## src/rtl/mem_pkg.sv

```systemverilog
// Constants and types shared by the single-port RAM and the blocks that stream to or from it.
package mem_pkg;

   localparam int MEM_DATA_W = 3;
   localparam int MEM_ADDR_W = 5;
   localparam int MEM_LEN_W  = 6;

   typedef enum logic [1:0] {
      IDLE,
      RUN,
      DRAIN,
      DONE
   } burst_state_t;

endpackage

```

## src/rtl/skid_fifo2.sv

```systemverilog
// Two-entry synchronous FIFO with a registered head, used to absorb RAM return data
// while a stream consumer applies backpressure.
module skid_fifo2 #(
   parameter int WIDTH = 3
) (
   input  logic             clk,
   input  logic             reset,
   input  logic             push,
   input  logic [WIDTH-1:0] push_data,
   input  logic             pop,
   output logic [1:0]       count,
   output logic [WIDTH-1:0] head
);

   logic [WIDTH-1:0] slot [2];
   logic             wr_ptr;
   logic             rd_ptr;
   logic             do_pop;

   assign do_pop = pop && (count != 2'd0);
   assign head   = slot[rd_ptr];

   // NOTE: the storage is two flops, so it is reset along with the pointers; this keeps head at 0 after reset.
   always_ff @(posedge clk) begin
      if (reset) begin
         slot[0] <= '0;
         slot[1] <= '0;
         wr_ptr  <= 1'b0;
         rd_ptr  <= 1'b0;
         count   <= 2'd0;
      end else begin
         if (push) begin
            slot[wr_ptr] <= push_data;
            wr_ptr       <= ~wr_ptr;
         end
         if (do_pop) begin
            rd_ptr <= ~rd_ptr;
         end
         case ({push, do_pop})
            2'b10:   count <= count + 2'd1;
            2'b01:   count <= count - 2'd1;
            default: count <= count;
         endcase
      end
   end

   // The producer's credit scheme must never push into a full FIFO that is not popping.
   a_no_overflow: assert property (@(posedge clk) disable iff (reset)
      !(push && !do_pop && count == 2'd2));

endmodule

```

## src/rtl/mem_burst_reader.sv

```systemverilog
// Burst read initiator: issues sequential RAM reads for a (start_addr, len) command and
// streams the returned words out on a valid/ready interface with full backpressure.
module mem_burst_reader
   import mem_pkg::*;
#(
   parameter int DATA_W = MEM_DATA_W,
   parameter int ADDR_W = MEM_ADDR_W,
   parameter int LEN_W  = MEM_LEN_W,
   parameter int RD_LAT = 1
) (
   input  logic              clk,
   input  logic              reset,
   input  logic              start,
   input  logic [ADDR_W-1:0] start_addr,
   input  logic [LEN_W-1:0]  len,
   output logic              busy,
   output logic              done,
   output logic              mem_write,
   output logic [ADDR_W-1:0] mem_addr,
   output logic [DATA_W-1:0] mem_data_in,
   input  logic [DATA_W-1:0] mem_data_out,
   output logic              out_valid,
   output logic [DATA_W-1:0] out_data,
   input  logic              out_ready
);

   if (RD_LAT != 1) begin : g_rd_lat_check
      $error("mem_burst_reader only supports RD_LAT == 1");
   end

   burst_state_t      state_q;
   burst_state_t      state_d;
   logic [ADDR_W-1:0] rd_addr;
   logic [LEN_W-1:0]  issue_cnt;
   logic [LEN_W-1:0]  rem_cnt;
   logic              inflight;
   logic [1:0]        fifo_count;
   logic [2:0]        credit_used;
   logic              issue;
   logic              pop;
   logic              accept;

   assign pop         = out_valid && out_ready;
   assign accept      = (state_q == IDLE) && start && (len != '0);
   assign credit_used = {1'b0, fifo_count} + {2'b00, inflight};

   // A slot being popped this cycle is free again by the time the new read returns,
   // which is what sustains one word per cycle with out_ready held high.
   assign issue = (state_q == RUN) &&
                  ((credit_used < 3'd2) || (pop && credit_used == 3'd2));

   assign mem_write   = 1'b0;
   assign mem_data_in = '0;
   assign mem_addr    = rd_addr;
   assign out_valid   = (fifo_count != 2'd0);

   // NOTE: sequential state uses non-blocking assignments so every register samples pre-edge values.
   always_ff @(posedge clk) begin
      if (reset) begin
         state_q <= IDLE;
      end else begin
         state_q <= state_d;
      end
   end

   always_comb begin
      // NOTE: defaulting state_d first means no path through the case can infer a latch.
      state_d = state_q;
      unique case (state_q)
         IDLE:  if (start) state_d = (len == '0) ? DONE : RUN;
         RUN:   if (issue && issue_cnt == LEN_W'(1)) state_d = DRAIN;
         DRAIN: if (pop && rem_cnt == LEN_W'(1)) state_d = DONE;
         DONE:  state_d = IDLE;
         default: state_d = IDLE;
      endcase
   end

   always_comb begin
      busy = 1'b0;
      done = 1'b0;
      unique case (state_q)
         RUN, DRAIN: busy = 1'b1;
         DONE:       done = 1'b1;
         default:    ;
      endcase
   end

   always_ff @(posedge clk) begin
      if (reset) begin
         rd_addr   <= '0;
         issue_cnt <= '0;
         rem_cnt   <= '0;
         inflight  <= 1'b0;
      end else begin
         if (accept) begin
            rd_addr   <= start_addr;
            issue_cnt <= len;
            rem_cnt   <= len;
         end else begin
            if (issue) begin
               rd_addr   <= rd_addr + ADDR_W'(1);
               issue_cnt <= issue_cnt - LEN_W'(1);
            end
            if (pop) begin
               rem_cnt <= rem_cnt - LEN_W'(1);
            end
         end
         inflight <= issue;
      end
   end

   // The RAM output is only meaningful the cycle after an issue, so inflight gates the push.
   skid_fifo2 #(
      .WIDTH(DATA_W)
   ) u_fifo (
      .clk      (clk),
      .reset    (reset),
      .push     (inflight),
      .push_data(mem_data_out),
      .pop      (pop),
      .count    (fifo_count),
      .head     (out_data)
   );

endmodule

```

## config.mk

```make
export PLATFORM = ihp-sg13g2
export DESIGN_NAME = mem_burst_reader
export DESIGN_NICKNAME = d
export VERILOG_FILES = /design/src/rtl/mem_pkg.sv /design/src/rtl/skid_fifo2.sv /design/src/rtl/mem_burst_reader.sv
export SDC_FILE = /design/constraint.sdc
export NUM_CORES = 1
export LEC_CHECK = 0
export ABC_AREA = 1
export CAP_MARGIN = 20
export CORE_MARGIN = 35
export CORE_UTILIZATION = 50
export CTS_CLUSTER_SIZE = 4
export DETAILED_ROUTE_END_ITERATION = 16
export DONT_BUFFER_PORTS = 1
export PLACE_DENSITY = 0.72
export SYNTH_ARGS = -nofsm -noshare
export SYNTH_HDL_FRONTEND = slang
export SYNTH_SLANG_ARGS = --single-unit
```

## constraint.sdc

```tcl
create_clock -name clk -period 1.1 [get_ports clk]
set_clock_uncertainty 0.15 [all_clocks]
set_input_delay 0.165 -clock clk [delete_from_list [all_inputs] [get_ports clk]]
set_output_delay 0.165 -clock clk [all_outputs]
set_load 0.01 [all_outputs]
```

==> results of run 1 <==
worst max-delay path by stage:
stage	depth (start not counted)	startpoint	slack, ns	to
2_1_floorplan	9	u_fifo.count[1]	-0.005	issue_cnt[4]
3_3_place_gp	6	state_q[1]	-0.11	issue_cnt[0]
3_5_place_dp	10	u_fifo.count[1]	-0.15	mem_addr[1]
4_1_cts	9	u_fifo.count[0]	-0.08	mem_addr[1]
5_1_grt	9	u_fifo.count[0]	-0.17	mem_addr[1]
6_report	9	u_fifo.count[0]	-0.10	mem_addr[1]
worst max-delay path, stage by stage (launching register included):
cell and delay, ns:
dfrbpq_2 0.20, nor2_2 0.04, nor2b_2 0.07, nand3_1 0.13, nand2_2 0.07, nand2_2 0.08, buf_2 0.11, o21ai_1 0.11
nor2_1 0.06, nor2_1 0.07
registers in the layout (all words and copies together) (netlist names), named ones only:
| signal | count |
|---|---|
| issue_cnt | 6 |
| rem_cnt | 6 |
| u_fifo.slot | 6 |
| mem_addr | 5 |
| state_q | 2 |
| u_fifo.count | 2 |
| inflight | 1 |
| u_fifo.rd_ptr | 1 |
| u_fifo.wr_ptr | 1 |
cells by family (layout without fill, tap and decap cells):
| logic type | Yosys count | count (layout) |
|---|---|---|
| and+or+nand+nor | 99 | 99 |
| AOI/OAI and AO/OA | 54 | 54 |
| other | 2 | 35 |
| buffers and inverters | 33 | 119 |
| muxes | 3 | 3 |
| DFF | 31 | 31 |
| xor gates and xnor gates | 8 | 8 |
power groups by stage:
stage | Clock, uW | Sequential, uW | Combinational [uW]
after floorplan | 0 | 2170 | 1070
after global placement | 0 | 2160 | 1530
after CTS | 674 | 2160 | 1730
after detailed placement | 0 | 2170 | 1570
after global routing | 716 | 2190 | 1990
final | 656 | 2160 | 1790
metrics by stage:
stage | util [%] | instances | TNS (ns)
after floorplan | - | 263 | -0.0104
after global placement | 62.6 | 308 | -1.26
after detailed placement | 62.6 | 308 | -1.75
after CTS | 70.8 | 345 | -0.909
after global routing | 71.7 | 349 | -2.38
final | 71.7 | 349 | -0.998
cell usage after synthesis (4+ instances only):
cell type  count
a21oi_1       31
buf_1          6
buf_8          4
dfrbpq_1      31
inv_1         20
nand2_1       31
nand2b_1       6
nand3_1       17
nor2_1        24
nor2b_1        8
nor3_1         4
o21ai_1       23
xnor2_1        5
area by class of cell:
type / count / area (um2) / share of cell area, %
clock buffers: 15 / 174 / 3.96
clock inverters: 1 / 5.44 / 0.124
inverters: 21 / 116 / 2.64
multi-input cells: 164 / 1570 / 35.6
flip-flops and latches: 31 / 1530 / 34.7
tie cells: 35 / 254 / 5.77
repair buffers: 82 / 758 / 17.2
repair_timing:
action	4_1_cts	5_1_grt
hold endpoints to repair	24	0
pin swaps	7	10
setup endpoints to repair	19	22
resized for setup	18	10
setup buffers	10	7
hold buffers	11	0
layer usage:
| layer | share of wire, % | vias up |
|---|---|---|
| Metal5 | 0.087 | - |
| Metal4 | 3.7 | 2 |
| Metal3 | 40 | 44 |
| Metal2 | 56 | 754 |
| Metal1 | - | 969 |
==> results.ini, run 1 <==
[power_and_ir_drop]
finalPower_uw=4610
p_int_uw=3200
p_per_area_mw_per_mm2=1050
power.switching_uw=1400
p_leak_uw=0.127
p_comb_share_pct=38.9
clockPowerShare_pct=14.3
vdd_ir_drop_max_uv=9620
p_sw_share_pct=30.5
seq_power_share_pct=46.9

[synthesis]
synth.area.top_cells=dfrbpq_1 (46%), a21oi_1 (8.5%), nand2_1 (6.8%), o21ai_1 (6.3%), nor2_1 (5.3%)
synth_mux_area_share_pct=1.65
synth_seq_area_share_pct=46.1
yosysWarnings=1
yosys.area_share.simple_pct=25.0
syn_inst=230
synth_cell_type_count=26
synth_area_mm2=0.00329
synth_top_area_share_pct=46.1
synth-compound-area-share_pct=14.9
synth_xor_area_share_pct=3.52
synthFlopType=dfrbpq_1
avgSynthCellArea_um2=14.3
yosys.area.top_type=dfrbpq_1
synth_seq_cells=31
synth_comb_area_leader=simple AND/OR/NAND/NOR gates

[global_routing]
grt_busiest_layer=Metal2
gr-usage-metal4_pct=0
track_usage_pct=4.11
grt_max_degree=16
gr-total-overflow=0
use_metal2_pct=11.1
first_global_vias=1679
antenna_found_initial=0
metal3_usage_pct=5.91
grt_pass1_wl_um=10400

[run_status]
violations=negative setup slack
status=finished, violations left

[critical_path]
cp.required_ns=1.04
r2r_start=u_fifo.count[0]
r2r_slack_ns=-0.10
end_kind=flop
criticalPathCategory=reg2reg
r2r-end=mem_addr[1]
start_kind=flop
r2r_cells=9
arrival_ns=1.15
cp_max_fo=5

[clocking]
tritoncts=done
clk_pin_slew_ns=0.04
root_buffer=buf_4
cts.sinks=31
clockBufferDepth=2
htreeDepth=3
cts_buffers=9
clock_latency_ns=0.22

[drt]
wl_metal4_um=255
vias_per_cell=5.07
drc_errors=0
antenna_left=0
wl_metal2_um=3900
wire_per_inst_um=19.9
dr.pass1.iters=4
drt_iter0_drc=133
routed_wl_um=6930
metal3WireLength_um=2770
vias=1769

[sta]
slew_headroom_pct=92.8
max_freq_mhz=830
finalCriticalPeriod_ns=1.20
rsz0062_at_grt=yes
max_slew.worst_pin.slew_ns=0.181
setup_viol=16
drv_fanout=0
whs_ns=0.00593
slew_violations=0
fin_crit_sh_pct=110
hold_viol=0
worst_slack_ns=-0.105

[cells_and_area]
final_common_cell=buf_1
n_antenna_cell=0
final_nets=362
fillers=327
drive_gt1_share_pct=14.6
finalInstanceArea_mm2=0.00440
area_growth_pct=33.5
mostFrequentLayoutCells=buf_1 (64), tiehi (31), nand2_1 (29), a21oi_1 (28), dfrbpq_1 (27)

[floorplan]
start_util_pct=53.7
die_width_um=151
fp-row-count=20
taps=0
core_area_mm2=0.00613
dieArea_mm2=0.0229
io_pins=33
die_h_um=151

[placed_design]
place.gp.congestion=0.503
pre_cts_slack_ns=-0.146
io_buffer_count=0
dpl.hpwl_um=5200
post_dp_cell_area_mm2=0.00384

[hold_path]
hold_depth=3
hp-class=in2reg
hold_path_end=rem_cnt[5]
min_from=len[5]

[flow_run]
max_cap_violations=0

No activity file was read; power rests on OpenSTA's default activity.
==> run 2, diff against run 1 <==
==> constraint.sdc (replaced) <==
create_clock -name clk -period 1.1 [get_ports clk]
set_clock_uncertainty 0.15 [all_clocks]
set_input_delay 0.11 -clock clk [delete_from_list [all_inputs] [get_ports clk]]
set_output_delay 0.11 -clock clk [all_outputs]
set_load 0.01 [all_outputs]
==> results.ini, run 2 (synthesized netlist as in run 1, its figures left out) <==
[run_status]
status=finished, violations left
violations=max-fanout violations, negative setup slack

[sta]
drv_fanout=1
rsz0062_at_grt=yes
max_slew.worst_pin.slew_ns=0.327
finalCriticalPeriod_ns=1.24
hold_viol=0
setup_viol=19
slew_headroom_pct=87.0
slew_violations=0
worst_slack_ns=-0.138
fin_crit_sh_pct=113
max_freq_mhz=808
whs_ns=0.0347

[cells_and_area]
fin_cells=347
area_growth_pct=37.1
n_antenna_cell=0
drive_gt1_share_pct=15.6
mostFrequentLayoutCells=buf_1 (52), tiehi (31), a21oi_1 (30), nand2_1 (28), dfrbpq_1 (27)
reg_top3=issue_cnt x6, rem_cnt x6, u_fifo.slot x6
final_common_cell=buf_1
post-route-util_pct=73.6
final_nets=360

[drt]
routed_wl_um=7330
wire_per_inst_um=21.1
antenna_left=0
dr.pass1.iters=4
vias_per_cell=5.18
vias=1796
drt_iter0_drc=174
drc_errors=0

[placed_design]
pre_cts_slack_ns=-0.123
dp_cells=308
dpl.hpwl_um=5290
place.gp.congestion=0.502
io_buffer_count=0

[critical_path]
criticalPathCategory=reg2reg
arrival_ns=1.18
path_buf_inv=3
cp.required_ns=1.04
r2r_cells=9
critPathTopFamily=buffers and inverters
critical_path_depth=9
crit_start=u_fifo.count[0]
r2r_start=u_fifo.count[0]
path_cells=nor2_2, nor2b_2, buf_4, buf_2, nand3_1, inv_1, a21oi_1, o21ai_1, a21oi_1
crit_top_cell=a21oi_1
end_kind=flop
slowest_stage=dfrbpq_2
r2r_slack_ns=-0.14
cp_max_fo=6
worstSetupEndpoint=rem_cnt[5]
r2r-end=rem_cnt[5]
critPathMaxStageDelay_ns=0.19
start_kind=flop

[global_routing]
gr-usage-metal4_pct=0
grt_pass1_wl_um=10600
metal3_usage_pct=6.42
track_usage_pct=4.21
use_metal2_pct=10.9
gr-total-overflow=0
grt_max_degree=17
first_global_vias=1725
antenna_found_initial=0
grt_busiest_layer=Metal2

[clocking]
htreeDepth=3
clock_latency_ns=0.22
cts.sinks=31
cts_buffers=9
clockBufferDepth=2
tritoncts=done
root_buffer=buf_4
clk_pin_slew_ns=0.04

[power_and_ir_drop]
p_leak_uw=0.127
p_per_area_mw_per_mm2=1050
finalPower_uw=4760
vdd_ir_drop_max_uv=6620

[hold_path]
hp-class=in2reg

[floorplan]
core_area_mm2=0.00613
fp-row-count=20
die_width_um=151
start_util_pct=53.7
die_h_um=151
dieArea_mm2=0.0229
taps=0
io_pins=33

[flow_run]
max_cap_violations=0

==> run 2: changes by cell type in the layout (fill, tap and decap cells not counted), sizes merged <==
cell,delta
buf,-6
dlygate4sd3,+4
==> run 2: how the worst min path moves through the flow <==
stage,startpoint,to,cells after the start
finish,start,state_q[0],5
floorplan,reset,rem_cnt[3],1
detailed placement,reset,rem_cnt[4],1
global route,out_ready,flop,3
CTS,reset,rem_cnt[4],1
global placement,reset,rem_cnt[4],1
==> run 2: area by class of cell <==
type	instances	area, um2
Timing Repair Buffer	80	885
Clock inverter	1	5.44
Sequential cell	31	1530
Inverter	21	116
Fill cell	301	1620
Multi-Input combinational cell	164	1550
Tie cell	35	254
Clock buffer	15	174
==> run 2: routing by layer <==
metal,up-vias,wire length [um]
Metal5,-,0
Metal4,0,220
Metal3,38,2970
Metal2,786,4140
Metal1,972,-
==> run 2: repair_timing <==
action | 4_1_cts | 5_1_grt
endpoints found under the hold margin | 24 | 19
pin swaps | 5 | 8
setup endpoints to repair | 19 | 19
setup buffers | 2 | 6
hold buffers | 10 | 5
resized for setup | 16 | 12
==> run 2: where the power goes <==
part | switching (uW) | internal [uW]
registers | 159 | 2000
clock network | 298 | 363
logic | 991 | 942
==> run 2: worst min-delay path: stages <==
cell	delay, ns
inv_1	0.04
nand2_1	0.06
nor2b_2	0.09
nand2_1	0.04
a21oi_1	0.03
==> run 2: metrics by stage <==
step	TNS, ns	instance area, um2
CTS	-0.901	4280
finish	-1.17	4520
global route	-2.71	4520
floorplan	-0.0104	3540
detailed placement	-1.46	3850
global placement	-1.15	3850
